[src/rtl/cdb_arbiter.sv]
// Common data bus arbiter: two small result FIFOs (add/sub, mul/div) drained
// round-robin, one result per cycle, into a registered broadcast.
module cdb_arbiter #(
  parameter int TAG_W  = 3,
  parameter int DATA_W = 9,
  parameter int DEPTH  = 2
) (
  input  logic              Clock,
  input  logic              Clear,
  input  logic              pushAS,
  input  logic [TAG_W-1:0]  tagAS,
  input  logic [DATA_W-1:0] dataAS,
  output logic              fullAS,
  input  logic              pushMD,
  input  logic [TAG_W-1:0]  tagMD,
  input  logic [DATA_W-1:0] dataMD,
  output logic              fullMD,
  input  logic              cdbHold,
  output logic              cdbValid,
  output logic              cdbSrc,
  output logic [TAG_W-1:0]  cdbTag,
  output logic [DATA_W-1:0] cdbData,
  output logic              idle
);

  localparam int PTR_W = (DEPTH > 1) ? $clog2(DEPTH) : 1;
  localparam int CNT_W = PTR_W + 1;
  localparam int ENT_W = TAG_W + DATA_W;

  typedef enum logic {SRC_AS = 1'b0, SRC_MD = 1'b1} src_t;

  // Index 0 = add/sub queue, index 1 = mul/div queue.
  logic [ENT_W-1:0] mem [2][DEPTH];
  logic [PTR_W-1:0] wr_ptr [2];
  logic [PTR_W-1:0] rd_ptr [2];
  logic [CNT_W-1:0] count  [2];

  logic [1:0]       push_req;
  logic [1:0]       push_ok;
  logic [1:0]       pop;
  logic [ENT_W-1:0] wr_data [2];
  logic [ENT_W-1:0] head    [2];
  logic [ENT_W-1:0] sel_head;
  src_t             last_grant;
  src_t             grant_src;
  logic             grant_valid;

  always_comb begin
    push_req   = {pushMD, pushAS};
    wr_data[0] = {tagAS, dataAS};
    wr_data[1] = {tagMD, dataMD};
    for (int unsigned u = 0; u < 2; u++) begin
      push_ok[u] = push_req[u] && (count[u] != CNT_W'(DEPTH));
      head[u]    = mem[u][rd_ptr[u]];
    end
  end

  // Tie goes to the unit that did not win last; lastGrant resets to MD so AS wins first.
  always_comb begin
    grant_valid = 1'b0;
    grant_src   = SRC_AS;
    if (!cdbHold) begin
      if ((count[0] != '0) && (count[1] != '0)) begin
        grant_valid = 1'b1;
        grant_src   = (last_grant == SRC_AS) ? SRC_MD : SRC_AS;
      end else if (count[0] != '0) begin
        grant_valid = 1'b1;
        grant_src   = SRC_AS;
      end else if (count[1] != '0) begin
        grant_valid = 1'b1;
        grant_src   = SRC_MD;
      end
    end
    pop[0]   = grant_valid && (grant_src == SRC_AS);
    pop[1]   = grant_valid && (grant_src == SRC_MD);
    sel_head = (grant_src == SRC_MD) ? head[1] : head[0];
  end

  always_ff @(posedge Clock) begin
    if (Clear) begin
      for (int unsigned u = 0; u < 2; u++) begin
        wr_ptr[u] <= '0;
        rd_ptr[u] <= '0;
        count[u]  <= '0;
      end
      cdbValid   <= 1'b0;
      cdbSrc     <= 1'b0;
      cdbTag     <= '0;
      cdbData    <= '0;
      last_grant <= SRC_MD;
    end else begin
      for (int unsigned u = 0; u < 2; u++) begin
        if (push_ok[u]) begin
          mem[u][wr_ptr[u]] <= wr_data[u];
          wr_ptr[u]         <= wr_ptr[u] + 1'b1;
        end
        if (pop[u]) begin
          rd_ptr[u] <= rd_ptr[u] + 1'b1;
        end
        count[u] <= count[u] + CNT_W'(push_ok[u]) - CNT_W'(pop[u]);
      end
      cdbValid <= grant_valid;
      if (grant_valid) begin
        {cdbTag, cdbData} <= sel_head;
        cdbSrc            <= grant_src;
        last_grant        <= grant_src;
      end
    end
  end

  assign fullAS = (count[0] == CNT_W'(DEPTH));
  assign fullMD = (count[1] == CNT_W'(DEPTH));
  assign idle   = (count[0] == '0) && (count[1] == '0) && !cdbValid;

endmodule

[config.mk]
export PLATFORM = asap7
export DESIGN_NAME = cdb_arbiter
export DESIGN_NICKNAME = d
export VERILOG_FILES = /design/src/rtl/cdb_arbiter.sv
export SDC_FILE = /design/constraint.sdc
export NUM_CORES = 1
export LEC_CHECK = 0
export ABC_AREA = 1
export CORE_MARGIN = 1
export CORE_UTILIZATION = 29
export CORNER = BC
export DETAILED_ROUTE_END_ITERATION = 7
export DONT_BUFFER_PORTS = 1
export GPL_TIMING_DRIVEN = 0
export PLACE_DENSITY_LB_ADDON = 0.2
export SLEW_MARGIN = 20
export SYNTH_ARGS = -nofsm -noshare
export SYNTH_HDL_FRONTEND = slang
export SYNTH_SLANG_ARGS = --single-unit
[constraint.sdc]
# times in ps, capacitances in fF
create_clock -name Clock -period 220 [get_ports Clock]
set_input_delay 44 -clock Clock [delete_from_list [all_inputs] [get_ports Clock]]
set_output_delay 44 -clock Clock [all_outputs]
set_load 2 [all_outputs]
[asap7_excerpts/config.mk]
# Excerpt of asap7/config.mk
# A value set with ?= is a default, which the design's own settings replace.
export DONT_USE_CELLS          = *x1p*_ASAP7* *xp*_ASAP7*
export DONT_USE_CELLS          += SDF* ICG*
export IO_PLACER_H             ?= M4
export IO_PLACER_V             ?= M5
export MIN_ROUTING_LAYER       ?= M2
export MIN_CLK_ROUTING_LAYER   ?= M4
export MAX_ROUTING_LAYER       ?= M7
[asap7_excerpts/tech.lef]
# Excerpt of asap7/lef/asap7_tech_1x_201209.lef
LAYER M1
  TYPE ROUTING ;
  DIRECTION VERTICAL ;
  PITCH 0.036 ;
  WIDTH 0.018 ;
END M1
LAYER M2
  TYPE ROUTING ;
  DIRECTION HORIZONTAL ;
  WIDTH 0.018 ;
  PITCH 0.045 0.036 ;
END M2
LAYER M3
  TYPE ROUTING ;
  DIRECTION VERTICAL ;
  PITCH 0.036 ;
  WIDTH 0.018 ;
END M3
LAYER M4
  TYPE ROUTING ;
  DIRECTION HORIZONTAL ;
  PITCH 0.048 ;
  WIDTH 0.024 ;
END M4
LAYER M5
  TYPE ROUTING ;
  DIRECTION VERTICAL ;
  PITCH 0.048 ;
  WIDTH 0.024 ;
END M5
LAYER M6
  TYPE ROUTING ;
  DIRECTION HORIZONTAL ;
  PITCH 0.064 ;
  WIDTH 0.032 ;
END M6
LAYER M7
  TYPE ROUTING ;
  DIRECTION VERTICAL ;
  PITCH 0.064 ;
  WIDTH 0.032 ;
  TYPE ROUTING ;
  DIRECTION VERTICAL ;
END M7
# Excerpt of asap7/lef/asap7sc7p5t_28_R_1x_220121a.lef
SITE asap7sc7p5t
  CLASS CORE ;
  SIZE 0.054 BY 0.270 ;
END asap7sc7p5t
[asap7_excerpts/setRC.tcl]
# Excerpt of asap7/setRC.tcl
# kohm/um and fF/um, for estimates until the routed wires are extracted.
set_layer_rc -layer M2 -resistance 4.62311E-02 -capacitance 1.84542E-01
set_layer_rc -layer M3 -resistance 3.63251E-02 -capacitance 1.53955E-01
set_layer_rc -layer M4 -resistance 2.03083E-02 -capacitance 1.89434E-01
set_layer_rc -layer M5 -resistance 1.93005E-02 -capacitance 1.71593E-01
set_layer_rc -layer M6 -resistance 1.18619E-02 -capacitance 1.76146E-01
set_layer_rc -layer M7 -resistance 1.25311E-02 -capacitance 1.47030E-01
set_wire_rc -signal -resistance 3.23151E-02 -capacitance 1.73323E-01
set_wire_rc -clock -resistance 5.13971E-02 -capacitance 1.44549E-01
[asap7_excerpts/cells.lib]
/* Parts of the Liberty data used for synthesis and timing (excerpt, values as in the source). It
   holds, for a selection of cell families, the type with the most instances after synthesis (run
   1). It also covers part of the worst setup path after synthesis (run 1). Some of that path's arcs
   have their delay table, with only the index points near the path's slews and loads. The other
   tables are samples, cut to their first index points. All files have the units and conditions of
   the first. Everything else is left out. */
/* asap7/lib/NLDM/asap7sc7p5t_AO_RVT_FF_nldm_211120.lib.gz */
library (asap7sc7p5t_AO_RVT_FF_nldm_211120) {
  delay_model : table_lookup;
  capacitive_load_unit (1,ff);
  leakage_power_unit : "1pW";
  time_unit : "1ps";
  voltage_unit : "1V";
  nom_temperature : 0;
  nom_voltage : 0.77;
  operating_conditions (PVT_0P77V_0C) {
    process : 1;
    temperature : 0;
    voltage : 0.77;
  }
  lu_table_template (delay_template_7x7_x1) {
    variable_1 : input_net_transition;
    variable_2 : total_output_net_capacitance;
  }
  cell (AO21x1_ASAP7_75t_R) {
    area : 0.08748;
    leakage_power () {
      value : 82.0151;
    }
    pin (Y) {
      direction : output;
      function : "(A1 * A2) + (B)";
    }
    pin (A1) {
      direction : input;
      capacitance : 0.620008;
      rise_capacitance : 0.620008;
      fall_capacitance : 0.611597;
    }
    pin (A2) {
      direction : input;
      capacitance : 0.634173;
      rise_capacitance : 0.634173;
      fall_capacitance : 0.634001;
    }
    pin (B) {
      direction : input;
      capacitance : 0.634463;
      rise_capacitance : 0.626818;
      fall_capacitance : 0.634463;
    }
  }
  cell (AOI211x1_ASAP7_75t_R) {
    area : 0.17496;
    pin (Y) {
      direction : output;
      function : "(!A1 * !B * !C) + (!A2 * !B * !C)";
      timing () {
        related_pin : "A1";
        timing_sense : negative_unate;
        timing_type : combinational;
        cell_fall (delay_template_7x7_x1) {
          index_1 ("10, 20");
          index_2 ("1.44, 2.88, 5.76");
          values ( \
            "15.143, 21.05, 32.618", \
            "17.0942, 22.98, 34.6337" \
          );
        }
      }
    }
    pin (A1) {
      direction : input;
      capacitance : 0.91577;
      rise_capacitance : 0.9071;
      fall_capacitance : 0.91577;
    }
    pin (A2) {
      direction : input;
      capacitance : 0.997;
      rise_capacitance : 0.981187;
      fall_capacitance : 0.997;
    }
    pin (B) {
      direction : input;
      capacitance : 0.975073;
      rise_capacitance : 0.958762;
      fall_capacitance : 0.975073;
    }
    pin (C) {
      direction : input;
      capacitance : 1.05968;
      rise_capacitance : 1.05968;
      fall_capacitance : 1.05803;
    }
  }
}
/* asap7/lib/NLDM/asap7sc7p5t_INVBUF_RVT_FF_nldm_220122.lib.gz */
library (asap7sc7p5t_INVBUF_RVT_FF_nldm_211120) {
  cell (INVx1_ASAP7_75t_R) {
    area : 0.04374;
    leakage_power () {
      value : 32.6162;
    }
    pin (Y) {
      direction : output;
      function : "!A";
    }
    pin (A) {
      direction : input;
      capacitance : 0.683716;
      rise_capacitance : 0.683678;
      fall_capacitance : 0.683716;
    }
  }
}
/* asap7/lib/NLDM/asap7sc7p5t_OA_RVT_FF_nldm_211120.lib.gz */
library (asap7sc7p5t_OA_RVT_FF_nldm_211120) {
  cell (OAI21x1_ASAP7_75t_R) {
    area : 0.11664;
    leakage_power () {
      value : 91.5746;
    }
    pin (Y) {
      direction : output;
      function : "(!A1 * !A2) + (!B)";
    }
    pin (A1) {
      direction : input;
      capacitance : 1.23921;
      rise_capacitance : 1.23921;
      fall_capacitance : 1.22492;
    }
    pin (A2) {
      direction : input;
      capacitance : 1.07892;
      rise_capacitance : 1.07761;
      fall_capacitance : 1.07892;
    }
    pin (B) {
      direction : input;
      capacitance : 1.37889;
      rise_capacitance : 1.37827;
      fall_capacitance : 1.37889;
    }
  }
}
/* asap7/lib/NLDM/asap7sc7p5t_SIMPLE_RVT_FF_nldm_211120.lib.gz */
library (asap7sc7p5t_SIMPLE_RVT_FF_nldm_250407) {
  lu_table_template (delay_template_7x7) {
    variable_1 : input_net_transition;
    variable_2 : total_output_net_capacitance;
  }
  cell (AND2x2_ASAP7_75t_R) {
    area : 0.08748;
    pin (Y) {
      direction : output;
      function : "(A * B)";
      timing () {
        related_pin : "A";
        timing_sense : positive_unate;
        timing_type : combinational;
        cell_fall (delay_template_7x7) {
          index_1 ("20, 40");
          index_2 ("1.44, 2.88");
          values ( \
            "19.8157, 22.0731", \
            "25.0816, 27.4386" \
          );
        }
      }
    }
    pin (A) {
      direction : input;
      capacitance : 0.565527;
      rise_capacitance : 0.565527;
      fall_capacitance : 0.554236;
    }
    pin (B) {
      direction : input;
      capacitance : 0.577011;
      rise_capacitance : 0.576139;
      fall_capacitance : 0.577011;
    }
  }
  cell (NAND2x1_ASAP7_75t_R) {
    area : 0.08748;
    pin (Y) {
      direction : output;
      function : "(!A) + (!B)";
      timing () {
        related_pin : "B";
        timing_sense : negative_unate;
        timing_type : combinational;
        cell_rise (delay_template_7x7) {
          index_1 ("20, 40, 80");
          index_2 ("1.44, 2.88, 5.76");
          values ( \
            "12.84, 17.2648, 25.0184", \
            "16.99, 22.7989, 31.8865", \
            "23.0692, 30.6842, 42.7136" \
          );
        }
      }
    }
    pin (A) {
      direction : input;
      capacitance : 1.07898;
      rise_capacitance : 1.07898;
      fall_capacitance : 1.04531;
    }
    pin (B) {
      direction : input;
      capacitance : 1.08055;
      rise_capacitance : 1.07894;
      fall_capacitance : 1.08055;
    }
  }
  cell (NOR2x1_ASAP7_75t_R) {
    area : 0.08748;
    cell_leakage_power : 45.8729;
    leakage_power () {
      value : 45.8729;
    }
    pin (Y) {
      direction : output;
      function : "(!A * !B)";
    }
    pin (A) {
      direction : input;
      capacitance : 1.08944;
      rise_capacitance : 1.05275;
      fall_capacitance : 1.08944;
    }
    pin (B) {
      direction : input;
      capacitance : 1.10419;
      rise_capacitance : 1.10419;
      fall_capacitance : 1.10223;
    }
  }
  cell (NOR2x2_ASAP7_75t_R) {
    area : 0.1458;
    pin (Y) {
      direction : output;
      function : "(!A * !B)";
      timing () {
        related_pin : "A";
        timing_sense : negative_unate;
        timing_type : combinational;
        cell_rise (delay_template_7x7) {
          index_1 ("5, 10");
          index_2 ("1.44, 2.88");
          values ( \
            "6.8297, 8.7579", \
            "8.0315, 10.0268" \
          );
        }
      }
    }
    pin (A) {
      direction : input;
      capacitance : 2.10831;
      rise_capacitance : 2.03878;
      fall_capacitance : 2.10831;
    }
    pin (B) {
      direction : input;
      capacitance : 2.22658;
      rise_capacitance : 2.22658;
      fall_capacitance : 2.22236;
    }
  }
}
/* asap7/lib/NLDM/asap7sc7p5t_SEQ_RVT_FF_nldm_220123.lib */
library (asap7sc7p5t_SEQ_RVT_FF_nldm_220123) {
  lu_table_template (delay_template_7x7) {
    variable_1 : input_net_transition;
    variable_2 : total_output_net_capacitance;
  }
  power_lut_template (passive_power_template_7x1) {
    variable_1 : input_transition_time;
  }
  cell (DFFHQNx1_ASAP7_75t_R) {
    area : 0.2916;
    leakage_power () {
      value : 150.698;
    }
    pin (QN) {
      direction : output;
      function : "IQN";
      timing () {
        related_pin : "CLK";
        timing_sense : non_unate;
        timing_type : rising_edge;
        cell_fall (delay_template_7x7) {
          index_1 ("5, 10");
          index_2 ("2.88, 5.76, 11.52, 23.04");
          values ( \
            "41.5655, 50.4255, 65.2031, 92.4605", \
            "43.095, 51.954, 66.7169, 93.9906" \
          );
        }
      }
    }
    pin (CLK) {
      direction : input;
      capacitance : 0.52201;
      rise_capacitance : 0.517449;
      fall_capacitance : 0.52201;
      internal_power () {
        when : "(!D * !QN)";
        fall_power (passive_power_template_7x1) {
          index_1 ("5, 10");
          values ( \
            "0.729938, 0.724046" \
          );
        }
      }
    }
    pin (D) {
      direction : input;
      capacitance : 0.62135;
      rise_capacitance : 0.62135;
      fall_capacitance : 0.619256;
    }
    ff (IQN,IQNN) {
      clocked_on : "CLK";
      next_state : "!D";
    }
  }
}
# The excerpt's cells in the synthesized netlist (run 1)
[synth_cell_usage]
columns = ["cell", "count", "total_area_um2"]
rows = [
  ["NOR2x1", 79, 6.911],
  ["DFFHQNx1", 71, 20.704],
  ["AO21x1", 59, 5.161],
  ["INVx1", 24, 1.050],
  ["OAI21x1", 18, 2.100],
  ["AND2x2", 15, 1.312],
  ["NAND2x1", 5, 0.437],
  ["NOR2x2", 2, 0.292],
  ["AOI211x1", 1, 0.175],
  ["other types (17)", 77, 8.340],
  ["all cells", 351, 46.481],
]

# Cell delays on the worst setup path before layout (run 1)
# No wires, ideal clock.
[synth_path_start]
kind = "reg-to-reg"
launch_clock_arrival_ps = 0.0
[synth_arcs]
columns = ["cell", "pins", "edges", "input_transition_ps", "fanout", "load_cap_fF", "cell_delay_ps"]
rows = [
  ["DFFHQNx1", "CLK to QN", "rise to fall", 0.0, 5, 6.49, 50.8],
  ["NAND2x2", "B to Y", "fall to rise", 41.6, 2, 1.98, 15.1],
  ["AOI211x1", "A1 to Y", "rise to fall", 16.9, 5, 4.63, 29.4],
  ["NAND2x1", "B to Y", "fall to rise", 53.9, 2, 1.74, 20.4],
  ["AOI21x1", "A2 to Y", "rise to fall", 23.6, 3, 2.99, 14.0],
  ["AND2x2", "A to Y", "fall to fall", 20.5, 1, 2.11, 21.0],
  ["NOR2x2", "A to Y", "fall to rise", 9.1, 1, 0.62, 6.7],
]
[synth_path_end]
t_arrival_ps = 157.4
required_time_ps = 204.7
setup_slack_ps = 47.2

==> metrics.yaml, run 1 <==
status:
  status: "completed"
clock_network:
  clk_pin_slew_ps: 17
  cts.path.max_buffers: 2
  htree_levels: 3
  clock_sinks: 71
  clk_latency_ps: 47
  cts_made_buffers: 9
  postCtsSetupBuffers: 0
  cts_root_buffer: "BUFx4"
  cts_tree: "done"
worst_setup_path:
  arrival_ps: 146
  crit_family: "simple AND/OR/NAND/NOR gates"
  path_class: "register to primary output"
  reg2reg_to: "count[0][1]$_SDFF_PP0_"
  ff2ff_path_depth: 6
  rrSetupSlack_ps: 36
  critPathSlowestCell: "DFFHQNx1"
  r2r-start: "count[0][2]$_SDFF_PP0_"
  crit_chain: "BUFx3 -> AND2x4 -> AND4x1"
  slowest_delay_ps: 37
  cp.required_ps: 176
  crit_buf_inv: 1
  worst_setup_path_start_kind: "register"
  cp-end-kind: "primary output"
  critPathMaxFanout: 6
floorplanning:
  dieWidth_um: 14.7
  rows: 46
  die_h_um: 14.7
  num_io_pins: 46
  coreArea_um2: 156
  initial_utilization: 0.297
  die-area_um2: 215
power:
  total_power_mw: 1.93
  powerDensity_nw_per_um2: 36400
  p_leak_nw: 30.6
  peakVddDrop_mv: 5.59
min_path:
  hold_path.class: "primary input to register"
  worstHoldEndpoint: "cdbValid$_SDFF_PP0_"
  worstHoldPathCells: 3
  min_from: "cdbHold"
placed_design:
  placed_cells: 443
  dp_hpwl_um: 673
  globalplace.congestion: 0.525
  portBuffers: 0
  placedInstanceArea_um2: 49.2
sta:
  period_share: 0.865
  tns_ps: 0
  hold_viol: 0
  skew_ps: 2.63
  drv_slew: 0
  max_slew_margin: 0.793
  tightest_slew_ps: 66.3
  min_period_ps: 190
  finalSetupViolations: 0
  grt_setup_unrepaired: "false"
  fmax_mhz: 5260
drt:
  vias: 2902
  drt_iter0_markers: 44
  routed_wl_um: 916
  drc: 0
  avgRoutedWirePerCell_um: 1.90
  drtPass1Iterations: 2
  vias_per_cell: 6.01
  ant_nets: 0
yosys:
  yosys_register_bits: 71
  synth_compound_area_frac: 0.263
  netlist.top_cell.by_area: "DFFHQNx1"
  syn_nets: 380
  synthAdderAreaFrac: 0
  yosys-top-cells-area: "DFFHQNx1 (45%), NOR2x1 (15%), AO21x1 (11%)"
  postSynthAreaPerCell_um2: 0.132
  ys_seq_area_frac: 0.445
  yosys.area_share.simple: 0.214
  synth_comb_area_leader: "compound AO/OA/AOI/OAI gates"
  synth_xor_area_frac: 0.00345
  synth_cells: 351
  synthesis.area_um2: 46.5
  synth_top_area_frac: 0.445
  synth_cell_types: 26
  yosysWarnings: 1
cells_and_area:
  layout-drive-gt1-share: 0.284
  n_antenna_cell: 0
  nNetsFinal: 415
  fill_cells: 757
  design_area_um2: 53.1
  fin_cells: 483
  area_growth_pct: 14.3
grt:
  grt_pass1_vias: 2778
  grt_pass1_wl_um: 1420
  grt-ovfl-total: 0
  grt_max_degree: 13
  gr-usage-all-layers: 0.0549
flow_run:
  maxCapViolCount: 0
## synth_stat cells, drive strengths merged
cell     n
NAND2    6
OA211    2
OA22    10
NOR3     1
AND2    16
OAI21   18
DFFHQN  71
AOI21   16
NOR2    81
INV     28
BUF     23
AND4     1
AO21    66
AOI211   1
OA21     5
XOR2     1
AND3     5
## layer usage
layer / wire length, um / track usage
M2: 395 / 0.124
M3: 421 / 0.103
M4: 57 / 0.0179
M5: 41 / 0.0248
M6: 0 / 0
M7: 0 / 0
## power by group
part	total (mW)	internal, mW	switching (mW)
clock	0.427	0.242	0.185
sequential	0.895	0.773	0.122
combinational	0.613	0.319	0.294
## sequential cells by signal, summed over array words and instances, names as in the netlist
signal,count
cdbData,9
cdbSrc,1
count,4
cdbValid,1
last_grant,1
cdbTag,3
mem,48
rd_ptr,2
wr_ptr,2
## cell type report
cell class                 instances  area (um^2)  share of cell area
clock buffer                      14         2.01              0.0379
timing repair buffer              24         1.75              0.0329
clock inverter                     2        0.190             0.00357
sequential                        71         20.7               0.390
multi-input combinational        229         22.3               0.420
buffer                            23         2.16              0.0406
inverter                          28         1.30              0.0244
tap                               92         2.68              0.0505
## timing repair
action,4_1_cts,5_1_grt
resized for setup,0,0
hold buffers,24,0
endpoints found under the hold margin,48,0
## cell families (layout without fill, tap and decap cells)
logic type	count (synthesis)	count (layout)
DFF	71	71
xor gates and xnor gates	1	1
AOI/OAI and AO/OA	118	118
buffers and inverters	51	91
and+or+nand+nor	110	110
## metrics by stage
step	hold WS (ps)	setup slack (ps)	utilization
CTS	5.27	27.3	0.340
global placement	44.6	34.5	0.315
global route	4.89	21.8	0.340
floorplan	42.0	47.2	-
detailed placement	44.6	33.8	0.315
finish	7.46	29.8	0.340
## tightest hold or removal path, stage by stage
cell and delay, ps:
INVx1 4, OAI21x1 9, NOR2x1 9
## worst max path at each step
| stage | from | depth (start not counted) | end | slack [ps] |
|---|---|---|---|---|
| floorplan | count[0][2]$_SDFF_PP0_ | 6 | count[0][1]$_SDFF_PP0_ | 47 |
| global placement | count[0][2]$_SDFF_PP0_ | 6 | count[0][1]$_SDFF_PP0_ | 35 |
| detailed placement | count[0][2]$_SDFF_PP0_ | 6 | count[0][1]$_SDFF_PP0_ | 34 |
| CTS | count[0][1]$_SDFF_PP0_ | 3 | idle | 27 |
| global route | count[0][1]$_SDFF_PP0_ | 3 | idle | 22 |
| finish | count[0][1]$_SDFF_PP0_ | 3 | idle | 30 |
## cells in the final DEF (no fill, tap or decap)
cell type  Yosys  layout
AO21x2         7       7
NAND2x2        1       1
BUFx24         0       1
NOR2x2         2       2
INVx3          1       2
AND2x4         1       1
NAND2x1        5       5
BUFx4f         2       3
AOI21x1       16      16
XOR2x2         1       1
AO21x1        59      59
BUFx3          7       7
AND2x2        15      15
INVx1         24      24
INVx6          0       1
OAI21x1       18      18
BUFx12         0       2
BUFx2         10      35
AND3x1         5       5
OA21x2         5       5
INVx2          3       3
NOR3x1         1       1
AOI211x1       1       1
OA211x2        2       2
OA22x2        10      10
DFFHQNx1      71      71
AND4x1         1       1
NOR2x1        79      79
BUFx4          0       9
BUFx6f         4       4
No activity file was read; power rests on OpenSTA's default activity.
==> inputs of run 2 (changes only) <==
--- a/config.mk
+++ b/config.mk
@@ -6,6 +6,8 @@
 export NUM_CORES = 1
 export LEC_CHECK = 0
 export ABC_AREA = 1
+export CELL_PAD_IN_SITES_DETAIL_PLACEMENT = 0
+export CELL_PAD_IN_SITES_GLOBAL_PLACEMENT = 1
 export CORE_MARGIN = 1
 export CORE_UTILIZATION = 29
 export CORNER = BC
==> run 2 against run 1 <==
Hold slack worse by 0.82 ps. Via count is 0.79% higher. Combinational power hardly changed. Largest power group unchanged. Sequential share of layout area hardly changed. Critical path type unchanged. Non-clock buffer count stayed put. Register-to-register slack hardly changed.
==> metrics.yaml, run 2 (synthesis results as in run 1) <==
clock_network:
  postCtsSetupBuffers: 0  # unchanged
  cts_root_buffer: "BUFx4"
  clk_pin_slew_ps: 18  # about the same
  htree_levels: 3  # unchanged
  clock_sinks: 71  # unchanged
  cts_made_buffers: 9  # unchanged
  cts_resized: 0  # unchanged
  cts.path.max_buffers: 2  # unchanged
  clk_latency_ps: 47  # about the same
  cts_tree: "done"
sta:
  finalSetupViolations: 0  # unchanged
  min_period_ps: 191  # +0.882 ps
  grt_setup_unrepaired: "false"
  tightest_slew_ps: 66.2  # -0.152 ps
  fmax_mhz: 5230  # -0.46%
  skew_ps: 2.60  # -0.0233 ps
  drv_slew: 0  # unchanged
  period_share: 0.869  # +0.00401
  worst_hold_slack_ps: 6.63  # -0.825 ps
  max_slew_margin: 0.793  # about the same
  hold_viol: 0  # unchanged
  tns_ps: 0  # unchanged
cells_and_area:
  regArea_um2: 20.7  # unchanged
  mostFrequentLayoutCell: "NOR2x1"
  final_cell_mix: "NOR2x1 (79), DFFHQNx1 (71), AO21x1 (59), BUFx2 (34), INVx1 (24)"
  largest_reg_flops: 48  # unchanged
  layout-drive-gt1-share: 0.284  # unchanged
  multi_input_area_um2: 22.3  # unchanged
  nNetsFinal: 415  # unchanged
  area_growth_pct: 14.4
  n_antenna_cell: 0  # unchanged
  fill_cells: 755  # -0.26%
floorplanning:
  die_h_um: 14.7  # unchanged
  coreArea_um2: 156  # unchanged
  dieWidth_um: 14.7  # unchanged
  initial_utilization: 0.297  # unchanged
  die-area_um2: 215  # unchanged
  rows: 46  # unchanged
  num_io_pins: 46  # unchanged
grt:
  grt_max_degree: 13  # unchanged
  grt-ovfl-total: 0  # unchanged
  grt_pass1_vias: 2844  # +2.4%
  gr-usage-all-layers: 0.0564  # +0.00158
  grt_pass1_wl_um: 1450  # +2.4%
drt:
  vias_per_cell: 6.06  # +0.79%
  drt_iter0_markers: 29  # -34%
  avgRoutedWirePerCell_um: 1.93  # +1.6%
  drc: 0  # unchanged
  ant_nets: 0  # unchanged
  vias: 2925  # +0.79%
  routed_wl_um: 931  # +1.6%
  drtPass1Iterations: 2  # unchanged
power:
  p_leak_nw: 30.7  # +0.27%
  powerDensity_nw_per_um2: 36600  # +0.58%
  peakVddDrop_mv: 6.87  # +23%
worst_setup_path:
  path_class: "register to primary output"
  cp.required_ps: 176  # about the same
  rrSetupSlack_ps: 36  # about the same
  worst_setup_path_start_kind: "register"
  cp-end-kind: "primary output"
  critPathMaxFanout: 6  # unchanged
  arrival_ps: 147  # about the same
placed_design:
  dp_hpwl_um: 676  # +0.42%
  portBuffers: 0  # unchanged
  globalplace.congestion: 0.533  # +1.4%
flow_run:
  maxCapViolCount: 0  # unchanged
min_path:
  hold_path.class: "primary input to register"
status:
  status: "completed"
## run 2: cell types whose count changed in the layout (fill, tap and decap cells not counted)
cell / previous run / this run
INVx6: 1 / 0
BUFx24: 1 / 0
INVx5: 0 / 1
BUFx4f: 3 / 2
BUFx2: 35 / 34
BUFx12: 2 / 5
## run 2: path summary, 6_finish.rpt
check / depth (start not counted) / startpoint / end
max: 3 / count[0][1]$_SDFF_PP0_ / idle
min: 3 / cdbHold / cdbValid$_SDFF_PP0_
max reg2reg: 7 / count[0][2]$_SDFF_PP0_ / mem[0][41]$_DFFE_PP_
min reg2reg: 1 / last_grant$_SDFFE_PP1P_ / last_grant$_SDFFE_PP1P_
## run 2: critical path: stages (launching register included)
cell and delay, ps:
DFFHQNx1 37, BUFx3 19, AND2x4 17, AND4x1 25
## run 2: power by group
group	internal (mW)	leakage, nW	switching (mW)
clock network	0.256	1.96	0.183
registers	0.773	11.2	0.123
logic	0.319	17.6	0.294
## run 2: stage by stage
stage	cells	power [mW]	util	setup WS, ps	cell area (um^2)
6_report	483	1.95	0.340	28.9	53.2
5_1_grt	483	2.02	0.340	22.0	53.2
4_1_cts	483	1.96	0.340	26.4	53.2
3_5_place_dp	443	1.52	0.315	34.2	49.2
3_3_place_gp	443	1.52	0.315	33.2	49.2
2_1_floorplan	351	1.46	-	47.2	46.5
## run 2: repair_timing
| action | CTS | global route |
|---|---|---|
| endpoints found under the setup margin | 0 | 0 |
| hold buffers | 24 | 0 |
| hold endpoints to repair | 48 | 0 |
## run 2: per-layer routing
metal	up-vias	wire [um]	global-route usage	share of wire
M7	-	0	0	0
M6	0	0	0	0
M5	0	28	0.0161	0.030
M4	31	66	0.0266	0.071
M3	119	441	0.109	0.47
M2	1561	395	0.124	0.42
M1	1214	-	-	-
## run 2: cell type report
type,instances,area share
Buffer,23,0.0406
Tap cell,92,0.0505
Timing Repair Buffer,24,0.0329
Clock inverter,2,0.00329
Clock buffer,14,0.0392
Multi-Input combinational cell,229,0.420
Inverter,28,0.0244
Sequential cell,71,0.389
==> inputs of run 3 (changes only) <==
--- a/config.mk
+++ b/config.mk
@@ -14,7 +14,7 @@
 export DETAILED_ROUTE_END_ITERATION = 7
 export DONT_BUFFER_PORTS = 1
 export GPL_TIMING_DRIVEN = 0
-export PLACE_DENSITY_LB_ADDON = 0.2
+export PLACE_DENSITY = 0.58
 export SLEW_MARGIN = 20
 export SYNTH_ARGS = -nofsm -noshare
 export SYNTH_HDL_FRONTEND = slang
==> run 3 against run 2 <==
Non-clock buffer count stayed put. Clock power is 11% lower. Hold slack better by 0.48 ps. Utilization is 0.18 points lower. Setup slack is essentially flat.
==> metrics.yaml, run 3 (synthesis results as in run 1) <==
status:
  status: "completed"
drt:
  drt_iter0_markers: 45  # +55%
  drtPass1Iterations: 3  # +1
  ant_nets: 0  # unchanged
  wl_m3_um: 424  # -3.9%
  vias: 2880  # -1.5%
  drc: 0  # unchanged
  wl_m2_um: 401  # +1.5%
  highest_layer: "M5"
  routed_wl_um: 917  # -1.5%
  avgRoutedWirePerCell_um: 1.90  # -1.5%
  vias_per_cell: 5.96  # -1.5%
  dr_wl_m4_um: 52  # -21%
grt:
  grt_pass1_wl_um: 1440  # -0.76%
  grt_pass1_vias: 2806  # -1.3%
  gr-usage-all-layers: 0.0555  # -0.000898
  grt_max_degree: 13  # unchanged
  grt-ovfl-total: 0  # unchanged
clock_network:
  clk_pin_slew_ps: 17  # about the same
  cts_resized: 0  # unchanged
  htree_levels: 3  # unchanged
  cts_tree: "done"
  cts_root_buffer: "BUFx4"
  clk_latency_ps: 48  # about the same
  postCtsSetupBuffers: 0  # unchanged
  clock_sinks: 71  # unchanged
  cts_made_buffers: 9  # unchanged
  holdBufCountCts: 24  # unchanged
  cts.path.max_buffers: 2  # unchanged
worst_setup_path:
  path_class: "register to primary output"
  reg2reg_to: "count[0][1]$_SDFF_PP0_"
  cp.depth: 3  # unchanged
  worstSetupEndpoint: "idle"
  critPathSlowestCell: "DFFHQNx1"
  r2r-start: "count[0][2]$_SDFF_PP0_"
  crit_chain: "BUFx3 -> AND2x4 -> AND4x1"
  slowest_delay_ps: 37  # about the same
  arrival_ps: 147  # about the same
  critPathMaxFanout: 6  # unchanged
  cp-end-kind: "primary output"
  crit_buf_inv: 1  # unchanged
  crit_family: "simple AND/OR/NAND/NOR gates"
  rrSetupSlack_ps: 36  # about the same
  worst_setup_path_start_kind: "register"
  crit_path_start: "count[0][1]$_SDFF_PP0_"
  ff2ff_path_depth: 6  # -1
  cp.required_ps: 176  # about the same
placed_design:
  globalplace.congestion: 0.516  # -3.1%
  placedInstanceArea_um2: 49.2  # unchanged
  placed_cells: 443  # unchanged
  dp_hpwl_um: 666  # -1.4%
  portBuffers: 0  # unchanged
cells_and_area:
  area_growth_pct: 13.8
  final_cell_mix: "NOR2x1 (79), DFFHQNx1 (71), AO21x1 (59), BUFx2 (34), INVx1 (24)"
  fill_cells: 807  # +6.9%
  multi_input_area_um2: 22.3  # unchanged
  mostFrequentLayoutCell: "NOR2x1"
  n_antenna_cell: 0  # unchanged
  regArea_um2: 20.7  # unchanged
  nNetsFinal: 415  # unchanged
  largest_reg_flops: 48  # unchanged
  design_area_um2: 52.9  # -0.52%
  fin_cells: 483  # unchanged
  layout-drive-gt1-share: 0.284  # unchanged
  post-route-util: 0.338  # -0.00177
sta:
  drv_slew: 0  # unchanged
  worst_hold_slack_ps: 7.11  # +0.480 ps
  max_slew_margin: 0.796  # +0.00270
  tightest_slew_ps: 65.3  # -0.865 ps
  hold_viol: 0  # unchanged
  min_period_ps: 191  # -0.0284 ps
  finalSetupViolations: 0  # unchanged
  grt_setup_unrepaired: "false"
  tns_ps: 0  # unchanged
  skew_ps: 2.78  # +0.177 ps
  fmax_mhz: 5230  # about the same
  period_share: 0.869  # about the same
floorplanning:
  die_h_um: 14.7  # unchanged
  initial_utilization: 0.297  # unchanged
  num_io_pins: 46  # unchanged
  coreArea_um2: 156  # unchanged
  die-area_um2: 215  # unchanged
  rows: 46  # unchanged
  dieWidth_um: 14.7  # unchanged
min_path:
  hold_path.class: "primary input to register"
power:
  peakVddDrop_mv: 5.39  # -22%
  powerDensity_nw_per_um2: 35900  # -2.0%
  p_leak_nw: 30.4  # -1.0%
flow_run:
  maxCapViolCount: 0  # unchanged
[run 3: cell types whose count changed in the layout (fill, tap and decap cells not counted)]
cell,before,now
INVx3,2,3
BUFx12,5,3
BUFx4f,2,3
[run 3: layout make-up]
cell class                      instances  share of cell area
Sequential cell                        71               0.391
Buffer                                 23              0.0408
Clock inverter                          3             0.00469
Timing Repair Buffer                   24              0.0331
Clock buffer                           13              0.0328
Tap cell                               92              0.0507
Inverter                               28              0.0245
Multi-Input combinational cell        229               0.422
[run 3: layer usage]
metal	GRT usage	vias to the layer above
M4	0.0253	34
M3	0.104	103
M5	0.0182	0
M1	-	1214
M2	0.125	1529
M7	0	-
M6	0	0
[run 3: worst register-to-register path: cells and delay by family (launching register included)]
kind             cells  stage delay (ps)
AO/OA/AOI/OAI        2               49
AND/OR/NAND/NOR      4               71
flip-flops           1               57
[run 3: power breakdown]
part	total (mW)	switching (mW)	internal, mW
Sequential	0.895	0.122	0.773
Clock	0.391	0.183	0.208
Combinational	0.613	0.293	0.319
Total	1.90	0.598	1.30
[run 3: worst min-delay path by stage]
stage	from	endpoint	slack, ps	cells past startpoint
after floorplan	last_grant$_SDFFE_PP1P_	last_grant$_SDFFE_PP1P_	42	1
after global placement	last_grant$_SDFFE_PP1P_	last_grant$_SDFFE_PP1P_	45	1
after detailed placement	last_grant$_SDFFE_PP1P_	last_grant$_SDFFE_PP1P_	45	1
after CTS	Clear	cdbData[8]$_SDFFE_PP0P_	5	2
after global routing	Clear	cdbData[8]$_SDFFE_PP0P_	5	2
final	Clear	cdbData[8]$_SDFFE_PP0P_	7	2
[run 3: per-stage QoR]
step / power, mW / setup WS, ps
6_report: 1.90 / 28.9
2_1_floorplan: 1.46 / 47.2
3_5_place_dp: 1.52 / 34.6
5_1_grt: 1.97 / 21.8
4_1_cts: 1.92 / 26.9
3_3_place_gp: 1.51 / 35.0
